File: config.mk
export PLATFORM = ihp-sg13g2
export DESIGN_NAME = queue_reader_flat
export DESIGN_NICKNAME = d
export VERILOG_FILES = /design/src/rtl/queue_reader_if.sv /design/src/rtl/queue_reader.sv /design/src/flat_wrapper.sv
export SDC_FILE = /design/constraint.sdc
export NUM_CORES = 1
export LEC_CHECK = 0
export BUFFER_PORTS_ARGS = -buffer_cell sg13g2_buf_2
export CORE_UTILIZATION = 55
export DETAILED_ROUTE_END_ITERATION = 6
export GPL_TIMING_DRIVEN = 0
export PLACE_DENSITY = 0.82
export RECOVER_POWER = 100
export SLEW_MARGIN = 20
export SYNTH_ARGS = -nofsm -noshare
export SYNTH_HDL_FRONTEND = slang
export SYNTH_SLANG_ARGS = --single-unit
File: constraint.sdc
create_clock -name clk -period 2.55 [get_ports clk]
set_input_delay 0.255 -clock clk [delete_from_list [all_inputs] [get_ports clk]]
set_output_delay 0.255 -clock clk [all_outputs]
set_load 0.005 [all_outputs]
File: src/rtl/queue_reader_if.sv
// Handshake bundle for queue_reader: upstream pop port and downstream valid/ready port.
// master is the reader side, slave is the queue/consumer environment side.
interface queue_reader_if #(
  parameter int DATA = 42
);
  logic            q_empty;
  logic [DATA-1:0] q_rdata;
  logic            q_ren;
  logic [DATA-1:0] out_data;
  logic            out_valid;
  logic            out_ready;

  modport master (
    input  q_empty, q_rdata, out_ready,
    output q_ren, out_data, out_valid
  );

  modport slave (
    output q_empty, q_rdata, out_ready,
    input  q_ren, out_data, out_valid
  );
endinterface

File: src/rtl/queue_reader.sv
// Pops words from an upstream queue into a 2-entry head/skid buffer and streams them out.
// Optional build macro QUEUE_READER_CNT_EN adds a 16-bit delivered-word counter (xfer_count).
//
// state  | meaning
// IDLE   | no pops; buffered words still drain downstream
// STREAM | pop whenever the buffer has (or is making) room
// FLUSH  | pop and discard until the queue is empty; buffer held empty
module queue_reader #(
  parameter int ADDR = 5,
  parameter int DATA = 42
) (
  input  logic              clk,
  input  logic              rst,
  input  logic              en,
  input  logic              flush,
  queue_reader_if.master    bus,
  output logic              busy
`ifdef QUEUE_READER_CNT_EN
  ,
  output logic [15:0]       xfer_count
`endif
);

  if (ADDR < 1) begin : g_addr_chk
    $error("queue_reader: ADDR must be at least 1");
  end

  typedef enum logic [1:0] {
    IDLE   = 2'd0,
    STREAM = 2'd1,
    FLUSH  = 2'd2
  } state_t;

  state_t          state;
  logic [1:0]      occ;
  logic [DATA-1:0] head;
  logic [DATA-1:0] skid;
  logic            xfer;
  logic            pop;

  assign xfer          = bus.out_valid & bus.out_ready;
  assign bus.out_valid = (occ != 2'd0);
  assign bus.out_data  = head;
  assign bus.q_ren     = pop;
  assign busy          = (state != IDLE) || (occ != 2'd0);

  // A full buffer may still accept a pop when the head leaves in the same cycle.
  always_comb begin
    pop = 1'b0;
    case (state)
      STREAM:  pop = !bus.q_empty && ((occ != 2'd2) || xfer);
      FLUSH:   pop = !bus.q_empty;
      default: pop = 1'b0;
    endcase
  end

  always_ff @(posedge clk or posedge rst) begin
    if (rst) begin
      state <= IDLE;
      occ   <= 2'd0;
      head  <= '0;
      skid  <= '0;
    end else begin
      if (flush) begin
        state <= FLUSH;
      end else begin
        case (state)
          IDLE:    if (en) state <= STREAM;
          STREAM:  if (!en) state <= IDLE;
          FLUSH:   if (bus.q_empty) state <= IDLE;
          default: state <= IDLE;
        endcase
      end

      // Anything popped while flushing (including the cycle flush is raised) is dropped.
      if (flush || (state == FLUSH)) begin
        occ <= 2'd0;
      end else begin
        case ({pop, xfer})
          2'b10: begin
            if (occ == 2'd0) begin
              head <= bus.q_rdata;
              occ  <= 2'd1;
            end else begin
              skid <= bus.q_rdata;
              occ  <= 2'd2;
            end
          end
          2'b01: begin
            head <= skid;
            occ  <= occ - 2'd1;
          end
          2'b11: begin
            if (occ == 2'd2) begin
              head <= skid;
              skid <= bus.q_rdata;
            end else begin
              head <= bus.q_rdata;
            end
          end
          default: ;
        endcase
      end
    end
  end

`ifdef QUEUE_READER_CNT_EN
  always_ff @(posedge clk or posedge rst) begin
    if (rst) begin
      xfer_count <= 16'd0;
    end else if (xfer) begin
      xfer_count <= xfer_count + 16'd1;
    end
  end
`endif

endmodule

File: src/flat_wrapper.sv
// flat-port wrapper written by rule: the top's interface ports become plain ports
module queue_reader_flat 
#(
  parameter int ADDR = 5,
  parameter int DATA = 42
)
  (clk, rst, en, flush, busy, bus_q_empty, bus_q_rdata, bus_out_ready, bus_q_ren, bus_out_data, bus_out_valid);
  queue_reader_if #(.DATA(DATA)) bus_i ();
  input  logic clk;
  input  logic rst;
  input  logic en;
  input  logic flush;
  output logic busy;
  input wire logic [$bits(bus_i.q_empty)-1:0] bus_q_empty;
  input wire logic [$bits(bus_i.q_rdata)-1:0] bus_q_rdata;
  input wire logic [$bits(bus_i.out_ready)-1:0] bus_out_ready;
  output wire logic [$bits(bus_i.q_ren)-1:0] bus_q_ren;
  output wire logic [$bits(bus_i.out_data)-1:0] bus_out_data;
  output wire logic [$bits(bus_i.out_valid)-1:0] bus_out_valid;
  assign bus_i.q_empty = bus_q_empty;
  assign bus_i.q_rdata = bus_q_rdata;
  assign bus_i.out_ready = bus_out_ready;
  assign bus_q_ren = bus_i.q_ren;
  assign bus_out_data = bus_i.out_data;
  assign bus_out_valid = bus_i.out_valid;
  queue_reader #(.ADDR(ADDR), .DATA(DATA)) u_core (.clk(clk), .rst(rst), .en(en), .flush(flush), .bus(bus_i), .busy(busy));
endmodule
==> run_results.csv, run 1 <==
group,metric,value,unit
worst_setup_path,reg2reg_depth,7,
cells_and_area,syn_to_final_growth,16.86,%
global_route,antenna_found_initial,0,
sta,hold_ws,66.00,ps
worst_setup_path,worstPathArrival,2010,ps
cts,clockBufferDepth,2,
cells_and_area,diodes,0,
cts,cts_tree,"done",
detailed_routing,routedWlPerCell,30.18,um
logic_synthesis,dominantRegCellSynth,"dfrbpq_1",
status,outcome,"finished with violations",
global_route,grt_pass1_wl,18830,um
detailed_routing,first_pass_iters,4,
sta,worst-slew-pin-transition,501.7,ps
logic_synthesis,syn_inst,265,
detailed_routing,drc_errors,0,
sta,fin_crit_sh,0.7045,
detailed_routing,viasPerCell,6.061,
sta,slew_violations,0,
logic_synthesis,synth_area,7328,sq um
worst_setup_path,r2r_slack,750,ps
floorplanning,io_pins,93,
cells_and_area,layout-drive-gt1-share,0.1878,
worst_setup_path,crit_start,"u_core.occ[0]",
place,place_area,8366,sq um
floorplanning,well_tap_count,0,
logic_synthesis,yosys-mux-area-fraction,0.3149,
worst_setup_path,endpoint,"u_core.skid[25]",
cts,cts-buffers-inserted,17,
cts,htree_levels,4,
floorplanning,fp.coreArea,13010,sq um
logic_synthesis,synth_comb_area_leader,"multiplexers",
floorplanning,fp.dieArea,22630,sq um
pwr,power_frac_seq,0.648,
logic_synthesis,avgSynthCellArea,27.65,sq um
logic_synthesis,synth-compound-area-share,0.01188,
min_path,hp-class,"primary input to register",
place,place.gp.congestion,0.4860,
floorplanning,die_w,150.4,um
detailed_routing,vias,2485,
sta,hold_viol_final,0,
logic_synthesis,synthDistinctLibCells,27,
cts,root_buffer,"buf_4",
pwr,power.switching,595.8,uW
pwr,power.density,414.1,nW/um^2
logic_synthesis,ys_ff_latch,88,
sta,slew_headroom,0.7999,
pwr,power.total,3546,uW
worst_setup_path,r2r-start,"u_core.occ[0]",
worst_setup_path,crit_type,"register to register",
pwr,clkPwrFrac,0.233,
sta,setup_viol,0,
detailed_routing,drt-initial-drc-count,99,
detailed_routing,antenna_left,0,
logic_synthesis,synth.top_cells.by_count,"125 x mux2_1, 88 x dfrbpq_1, 5 x buf_8, 5 x inv_1",
floorplanning,initial_core_util,0.5633,
worst_setup_path,critPathMaxFanout,8,
logic_synthesis,yosysTopAreaCell,"dfrbpq_1",
cts,holdBufCountCts,0,
worst_setup_path,startpoint_type,"register",
place,dp_hpwl,9512,um
pwr,switching_share,0.1680,
logic_synthesis,synthXorXnorAreaFrac,0.003961,
job,maxCapViolCount,0,
cts,clock_latency,340,ps
sta,rsz0062_at_grt,"false",
global_route,grtUsageTotal,0.07694,
pwr,p_comb_frac,0.119,
cts,path_clk_slew,30,ps
logic_synthesis,synth_warnings,1,
pwr,power.internal,2950,uW
pwr,leakage,0.3402,uW
sta,min_period,1797,ps
sta,worst_slack,753.5,ps
logic_synthesis,synth_area_leaders,"dfrbpq_1 59%, mux2_1 31%, buf_16 2.5%",
worst_setup_path,required,2770,ps
status,violations,"fanout limit",
logic_synthesis,synth_top_cell_area_share,0.5883,
worst_setup_path,end_kind,"register",
global_route,grt_max_degree,17,
sta,drv_fanout,1,
cells_and_area,final_area,8564,sq um
pwr,irDropWorstVdd,4404,uV
cts,post_cts_resized,0,
logic_synthesis,seq_area_frac_synth,0.5883,
floorplanning,die_h,150.4,um
global_route,grt.overflow.total,0,
logic_synthesis,syn-num-nets,313,
logic_synthesis,synthSimpleGateAreaFrac,0.03144,
sta,fmax,556.6,MHz
sta,skew,4.258,ps
worst_setup_path,rr_endpoint,"u_core.skid[25]",
cts,clkSinkCount,88,
global_route,grt_pass1_vias,2768,
cts,cts_setup_buffers,0,
place,dp_slack,1022,ps
detailed_routing,routed_wl,12370,um
floorplanning,std_cell_rows,30,
place,io_buffer_count,92,
cells_and_area,fin_nets,452,
logic_synthesis,synth.most_common_cell,"mux2_1",
## flip-flops by register name, indices dropped and copies added, names as in the netlist
signal / flops
u_core.skid: 42
u_core.bus.out_data: 42
u_core.state: 2
u_core.occ: 2
## cell usage in the layout (no fill, tap or decap), drive strengths merged
cell type / synthesis / layout
buf: 13 / 147
mux2: 127 / 127
dfrbpq: 88 / 88
inv: 5 / 13
nor3: 4 / 4
a21oi: 4 / 4
nand2b: 3 / 3
dlygate4sd3: 0 / 3
o21ai: 3 / 3
nor2: 3 / 3
or4: 2 / 2
nor2b: 2 / 2
or3: 2 / 2
or2: 2 / 2
nand2: 2 / 2
xnor2: 1 / 1
nand4: 1 / 1
nand3: 1 / 1
xor2: 1 / 1
a21o: 1 / 1
## worst max-delay path: stages, from the launching register on
cell           delay [ps]
dfrbpq_1              230
nand2b_1              140
mux2_1                130
or4_1                 170
buf_1                 130
dlygate4sd3_1         460
buf_1                 230
mux2_1                180
## through the flow
stage / util / TNS, ps / cells
6_report: 0.6583 / 0 / 410
4_1_cts: 0.6766 / 0 / 410
2_1_floorplan: - / 0 / 265
3_5_place_dp: 0.6431 / 0 / 385
3_3_place_gp: 0.6275 / -1331 / 357
5_1_grt: 0.6583 / 0 / 410
## area by class of cell
class / count / area [sq um]
multi-input cells: 159 / 2640
flip-flops and latches: 88 / 4311
fillers: 600 / 4445
repair buffers: 120 / 956.2
clock buffers: 17 / 391.9
inverters: 5 / 27.22
clock inverters: 8 / 43.55
plain buffers: 13 / 194.1
## power by group through the flow
| stage | Combinational [uW] | Sequential, uW | Clock (uW) |
|---|---|---|---|
| floorplan | 211 | 2310 | 0 |
| global placement | 457 | 2320 | 0 |
| detailed placement | 480 | 2320 | 0 |
| CTS | 482 | 2310 | 842 |
| global route | 467 | 2320 | 898 |
| finish | 421 | 2300 | 827 |
## cell families (layout without fill, tap and decap cells)
| logic type | count (synthesis) | in the layout |
|---|---|---|
| muxes | 127 | 127 |
| DFF | 88 | 88 |
| and+or+nand+nor | 22 | 22 |
| buffers and inverters | 18 | 163 |
| AOI/OAI and AO/OA | 8 | 8 |
| xor gates and xnor gates | 2 | 2 |
## layer usage
layer | routed length (um) | track usage
Metal5 | 0 | 0
Metal4 | 86 | 0
Metal3 | 5495 | 0.1197
Metal2 | 6793 | 0.1965
## how the worst min path moves through the flow
stage                                  startpoint  cells past startpoint                      end  slack [ps]
after detailed placement  u_core.bus.out_data[11]                      1  u_core.bus.out_data[11]         310
after global placement    u_core.bus.out_data[14]                      1  u_core.bus.out_data[14]         310
final                                          en                      3          u_core.state[0]          70
after global routing                           en                      3          u_core.state[0]          40
after floorplan                    u_core.skid[0]                      1           u_core.skid[0]         300
after CTS                                      en                      3          u_core.state[0]          50
(Power assumes the default switching activity.)
==> inputs of run 2 (changes only) <==
Settings changed: CORE_UTILIZATION 55 to 49, PLACE_DENSITY 0.82 to 0.77.
Clock period 2.55 ns to 1.5 ns, I/O delays scaled along.
==> run 2 against run 1 <==
Effect of this change:
- the run still ends with fanout limit unresolved
- largest power group unchanged
- sequential cell count did not move
- register-to-register slack got worse by 660 ps
- utilization fell by 0.98 points
- final area rose by 8.2%
- routed wire length rose by 2.2%
- largest cell class unchanged
- highest routed layer unchanged
==> run_results.csv, run 2 (same netlist as run 1, synthesis figures left out) <==
group,metric,value,unit
status,outcome,"finished with violations",
status,violations,"fanout limit",
global_route,antenna_found_initial,0,
job,maxCapViolCount,0,
cells_and_area,diodes,0,
pwr,irDropWorstVdd,18670,uV
detailed_routing,top_layer,"Metal4",
detailed_routing,drc_errors,0,
place,placed_cells,385,
global_route,grtUsageTotal,0.07046,
cells_and_area,layout-drive-gt1-share,0.1892,
floorplanning,die_h,157.3,um
worst_setup_path,reg2reg_depth,6,
min_path,hp-class,"primary input to register",
global_route,grt_pass1_vias,2897,
cells_and_area,syn_to_final_growth,26.42,%
sta,fmax,710.3,MHz
pwr,power.total,6077,uW
sta,min_period,1408,ps
detailed_routing,metal4WireLength,29,um
cts,clkSinkCount,88,
worst_setup_path,critPathMaxFanout,8,
floorplanning,fp.coreArea,14290,sq um
place,io_buffer_count,92,
cts,cts-buffers-inserted,17,
detailed_routing,vias,2574,
cts,root_buffer,"buf_4",
sta,slew_headroom,0.8943,
detailed_routing,antenna_left,0,
min_path,hp-start,"bus_q_rdata[34]",
detailed_routing,wl_metal2,7117,um
sta,setup_viol,0,
min_path,hold_depth,2,
sta,skew,3.795,ps
cts,cts_tree,"done",
sta,rsz0062_at_grt,"false",
floorplanning,fp.dieArea,24740,sq um
detailed_routing,dr_wl_metal3,5501,um
place,place.gp.congestion,0.4886,
worst_setup_path,worstPathArrival,1630,ps
cells_and_area,final_cell_mix,"125 x mux2_1, 88 x dfrbpq_1, 75 x buf_1",
worst_setup_path,end_kind,"register",
pwr,power.density,656.0,nW/um^2
sta,slew_violations,0,
sta,worst-slew-pin-transition,265.1,ps
floorplanning,die_w,157.3,um
detailed_routing,drt-initial-drc-count,91,
detailed_routing,viasPerCell,5.797,
detailed_routing,first_pass_iters,4,
detailed_routing,routedWlPerCell,28.49,um
worst_setup_path,r2r-start,"u_core.occ[0]",
floorplanning,initial_core_util,0.5130,
worst_setup_path,required,1720,ps
floorplanning,std_cell_rows,31,
cells_and_area,stdcell_count,444,
global_route,grt_max_degree,17,
cells_and_area,layout_commonest_cell,"mux2_1",
cells_and_area,fin_nets,486,
worst_setup_path,rr_endpoint,"u_core.bus.out_data[24]",
worst_setup_path,r2r_slack,90,ps
global_route,grt_pass1_wl,19410,um
sta,drv_fanout,1,
cts,htree_levels,4,
detailed_routing,routed_wl,12650,um
floorplanning,well_tap_count,0,
sta,fin_crit_sh,0.9386,
global_route,grt.overflow.total,0,
cts,clockBufferDepth,2,
cts,path_clk_slew,40,ps
place,dp_hpwl,9484,um
floorplanning,io_pins,93,
min_path,hold_end,"u_core.skid[34]",
pwr,leakage,0.3879,uW
cts,clock_latency,330,ps
worst_setup_path,crit_type,"register to register",
sta,hold_viol_final,0,
worst_setup_path,startpoint_type,"register",
==> run 2: changes by cell type in the layout (fill, tap and decap cells not counted), sizes merged <==
cell         delta
buf             +5
dlygate4sd3    +29
==> run 2: stage by stage <==
stage	area, sq um	TNS, ps	worst slack (ps)	util	hold WS [ps]
global route	9264	0	3.803	0.6485	0.7858
detailed placement	8368	-2.214	-2.214	0.5857	307.2
global placement	8165	-93.91	-7.078	0.5715	302.0
floorplan	7330	0	374.6	-	204.7
finish	9264	0	92.10	0.6485	25.39
CTS	8900	0	59.70	0.6229	1.077
==> run 2: worst max-delay path, stage by stage (launching register included) <==
cell and delay (ps):
dfrbpq_1 250, o21ai_1 120, a21oi_2 190, buf_2 150
buf_1 230, mux2_1 220, mux2_1 120
==> run 2: area by class of cell <==
type,instances,area (sq um)
Multi-Input combinational cell,159,2645
Inverter,5,29.03
Fill cell,678,5022
Buffer,13,330.2
Timing Repair Buffer,154,1513
Sequential cell,88,4311
Clock inverter,8,43.55
Clock buffer,17,391.9
==> run 2: worst max-delay path by stage <==
stage,start,end,slack (ps),depth (start not counted)
2_1_floorplan,rst,u_core.bus.out_data[0],370,1
4_1_cts,u_core.occ[0],u_core.bus.out_data[34],60,6
5_1_grt,u_core.state[1],u_core.bus.out_data[1],4,7
6_report,u_core.occ[0],u_core.bus.out_data[24],90,6
3_3_place_gp,rst,u_core.skid[4],-7,2
3_5_place_dp,u_core.state[1],u_core.bus.out_data[14],-2,6
==> run 2: routing by layer <==
layer / GRT usage / vias up
Metal2: 0.1756 / 1187
Metal3: 0.1129 / 9
Metal1: - / 1378
Metal5: 0 / -
Metal4: 0 / 0
==> run 2: power breakdown <==
part | switching [uW] | internal, uW
combinational | 282 | 482
clock | 592 | 820
sequential | 142 | 3760
total | 1020 | 5060
==> run 2: timing repair <==
action / 4_1_cts / 5_1_grt
pin swaps: 1 / 0
gates resized for setup: 0 / 3
hold endpoints to repair: 3 / 28
setup buffers: 2 / 0
hold buffers: 4 / 28
endpoints found under the setup margin: 21 / 18
==> inputs of run 3 (changes only) <==
Settings changed: ABC_AREA set to 1, CORE_ASPECT_RATIO set to 1.25, CORE_UTILIZATION 49 to 51, PLACE_DENSITY 0.77 to 0.79.
==> run 3 against run 2 <==
Effect of this change:
- the run still ends with fanout limit unresolved
- sequential cell count unchanged
- first-iteration DRC count increased by 100%
- maximum frequency is 0.52% higher
- non-clock buffer count is 4 higher
- global-route usage is 1.8 points higher
- synthesized area grew 13%
- utilization shrank 1.2 points
- clock skew up 5.7 ps
- die area increased by 7.2%
- sequential power rose by 13%
- critical path type is now primary input to register
- critical endpoint is now u_core.bus.out_data[9]
- largest cell class unchanged
- largest power group unchanged
- highest routed layer unchanged
==> run_results.csv, run 3 <==
group,metric,value,unit
status,outcome,"finished with violations",
status,violations,"fanout limit",
logic_synthesis,synth_warnings,1,
pwr,switching_share,0.2003,
cts,cts_tree,"done",
detailed_routing,viasPerCell,5.543,
cells_and_area,fin_nets,746,
pwr,power_frac_seq,0.556,
worst_setup_path,r2r-start,"u_core.occ[0]",
min_path,hold_depth,3,
worst_setup_path,startpoint_type,"primary input",
min_path,hp-class,"primary input to register",
cts,htree_levels,4,
global_route,antenna_found_initial,0,
worst_setup_path,required,1670,ps
job,maxCapViolCount,0,
worst_setup_path,cpPeakStageDelay,360,ps
sta,slew_violations,0,
logic_synthesis,syn_inst,540,
floorplanning,io_pins,93,
pwr,irDropWorstVdd,8579,uV
pwr,clkPwrFrac,0.297,
floorplanning,fp.dieArea,26520,sq um
cts,clock_latency,300,ps
logic_synthesis,seq_area_frac_synth,0.5184,
sta,fin_crit_sh,0.9337,
place,place.gp.congestion,0.5176,
detailed_routing,first_pass_iters,4,
logic_synthesis,synth.most_common_cell,"nand2_1",
sta,drv_fanout,1,
pwr,power.density,779.5,nW/um^2
cts,path_clk_slew,30,ps
logic_synthesis,synthDistinctLibCells,23,
sta,worst_slack,99.39,ps
logic_synthesis,yosys-mux-area-fraction,0,
pwr,leakage,0.4245,uW
logic_synthesis,avgSynthCellArea,15.40,sq um
min_path,hold_end,"u_core.skid[21]",
logic_synthesis,dominantRegCellSynth,"dfrbpq_1",
sta,fin_setup_tns,0,ps
worst_setup_path,critPathMaxFanout,8,
detailed_routing,antenna_left,0,
cells_and_area,final_cell_mix,"157 x nand2_1, 96 x inv_1, 88 x nand3_1, 88 x dfrbpq_1, 83 x buf_1",
worst_setup_path,path_buf_inv,5,
detailed_routing,routedWlPerCell,23.38,um
logic_synthesis,yosysTopAreaCell,"dfrbpq_1",
logic_synthesis,syn-num-nets,588,
worst_setup_path,crit_slowest_cell,"dlygate4sd3_1",
logic_synthesis,synth_comb_area_leader,"simple AND/OR/NAND/NOR gates",
worst_setup_path,r2r_slack,100,ps
sta,hold_viol_final,0,
floorplanning,std_cell_rows,37,
sta,slew_headroom,0.8990,
pwr,power.switching,1582,uW
worst_setup_path,end_kind,"register",
pwr,power.internal,6314,uW
place,io_buffer_count,92,
sta,skew,9.498,ps
cts,clockBufferDepth,2,
cts,cts_setup_buffers,0,
floorplanning,initial_core_util,0.5226,
cells_and_area,final_area,10130,sq um
place,place_area,9478,sq um
sta,min_period,1401,ps
place,dp_slack,11.23,ps
global_route,grt_pass1_wl,26380,um
cts,root_buffer,"buf_8",
sta,fmax,714.0,MHz
worst_setup_path,reg2reg_depth,10,
logic_synthesis,synth_top_cell_area_share,0.5184,
logic_synthesis,synthXorXnorAreaFrac,0.001746,
worst_setup_path,rr_endpoint,"u_core.bus.out_data[27]",
global_route,grt_pass1_vias,4150,
cts,clkSinkCount,88,
floorplanning,well_tap_count,0,
cells_and_area,layout_commonest_cell,"nand2_1",
worst_setup_path,worstPathArrival,1570,ps
logic_synthesis,synth_area_leaders,"dfrbpq_1 52%, nand2_1 12%, nand3_1 9.6%",
worst_setup_path,cp_cell_sequence,"dlygate4sd3_1, buf_2, a21oi_2, nor2b_1, nor2b_1, buf_8, buf_2, buf_1, nand3_1, nand2_1",
detailed_routing,vias,3902,
place,dp_hpwl,12820,um
logic_synthesis,synth_area,8315,sq um
logic_synthesis,synth.top_cells.by_count,"137 x nand2_1, 88 x dfrbpq_1, 88 x nand3_1",
cells_and_area,diodes,0,
detailed_routing,routed_wl,16460,um
min_path,hp-start,"bus_q_rdata[21]",
global_route,grtUsageTotal,0.08819,
global_route,grt.overflow.total,0,
floorplanning,die_h,177.8,um
cells_and_area,syn_to_final_growth,21.82,%
worst_setup_path,cp_top_family,"buffers and inverters",
pwr,p_comb_frac,0.146,
logic_synthesis,ys_ff_latch,88,
floorplanning,fp.coreArea,15910,sq um
logic_synthesis,synth-compound-area-share,0.04975,
floorplanning,die_w,149.2,um
sta,setup_viol,0,
sta,rsz0062_at_grt,"false",
detailed_routing,drc_errors,0,
sta,worst-slew-pin-transition,253.4,ps
cts,cts-buffers-inserted,17,
global_route,grt_max_degree,17,
cells_and_area,layout-drive-gt1-share,0.1918,
detailed_routing,drt-initial-drc-count,183,
logic_synthesis,synthSimpleGateAreaFrac,0.2902,
worst_setup_path,crit_type,"primary input to register",
run 3: cell types whose count changed after synthesis, moves of 6 or more:
cell / delta
mux2_1: -125
buf_8: +17
nand2_2: +44
inv_1: +82
o21ai_1: +39
nand2_1: +135
buf_4: +6
nand3_1: +87
run 3: per-stage QoR:
step / total power, uW / hold slack [ps] / util / std cells
final: 7896 / 44.64 / 0.6367 / 704
after global routing: 8243 / 21.17 / 0.6367 / 704
after CTS: 8080 / 30.73 / 0.6479 / 704
after detailed placement: 5703 / 281.2 / 0.5957 / 677
after global placement: 5611 / 277.9 / 0.5752 / 632
after floorplan: 5104 / 208.1 / - / 540
run 3: final cells by class:
cell class              instances  area (sq um)
multi-input cells             329          2771
clock inverters                 8         43.55
plain buffers                  32         602.4
fillers                       849          5781
clock buffers                  17         749.3
inverters                      91         522.5
repair buffers                139          1130
flip-flops and latches         88          4311
run 3: timing repair:
action,CTS,global route
hold endpoints to repair,1,0
gates resized for setup,2,9
hold buffers,2,0
pin swaps,0,0
setup endpoints to repair,2,59
run 3: layer usage:
layer   global-route usage  vias to the layer above  routed length (um)
Metal5                   0                        -                   0
Metal2              0.2316                     1754                9351
Metal4            0.002753                        0                 457
Metal1                   -                     2067                   -
Metal3              0.1297                       81                6651
run 3: logic make-up after synthesis:
kind of cell           count (synthesis)
AO/OA/AOI/OAI                         45
AND/OR/NAND/NOR                      283
XOR/XNOR                               1
flip-flops                            88
buffers and inverters                123
run 3: tightest hold or removal path, delay by kind of cell:
family | cells | cell delay [ps]
AOI/OAI and AO/OA | 1 | 60
buffers and inverters | 2 | 100
run 3: worst max-delay path by stage:
stage	startpoint	slack, ps	cells after the start	to
6_report	flush	100	10	u_core.bus.out_data[9]
3_3_place_gp	rst	1	2	u_core.bus.out_data[36]
4_1_cts	u_core.occ[0]	30	10	u_core.bus.out_data[4]
2_1_floorplan	rst	370	1	u_core.bus.out_data[0]
3_5_place_dp	bus_out_ready	10	12	u_core.skid[20]
5_1_grt	u_core.occ[0]	5	11	u_core.bus.out_data[35]
run 3: power by group through the flow:
stage,Combinational (uW),Sequential [uW],Clock (uW)
2_1_floorplan,714,4390,0
3_3_place_gp,1210,4410,0
3_5_place_dp,1280,4430,0
4_1_cts,1290,4400,2380
5_1_grt,1320,4450,2470
6_report,1160,4390,2350
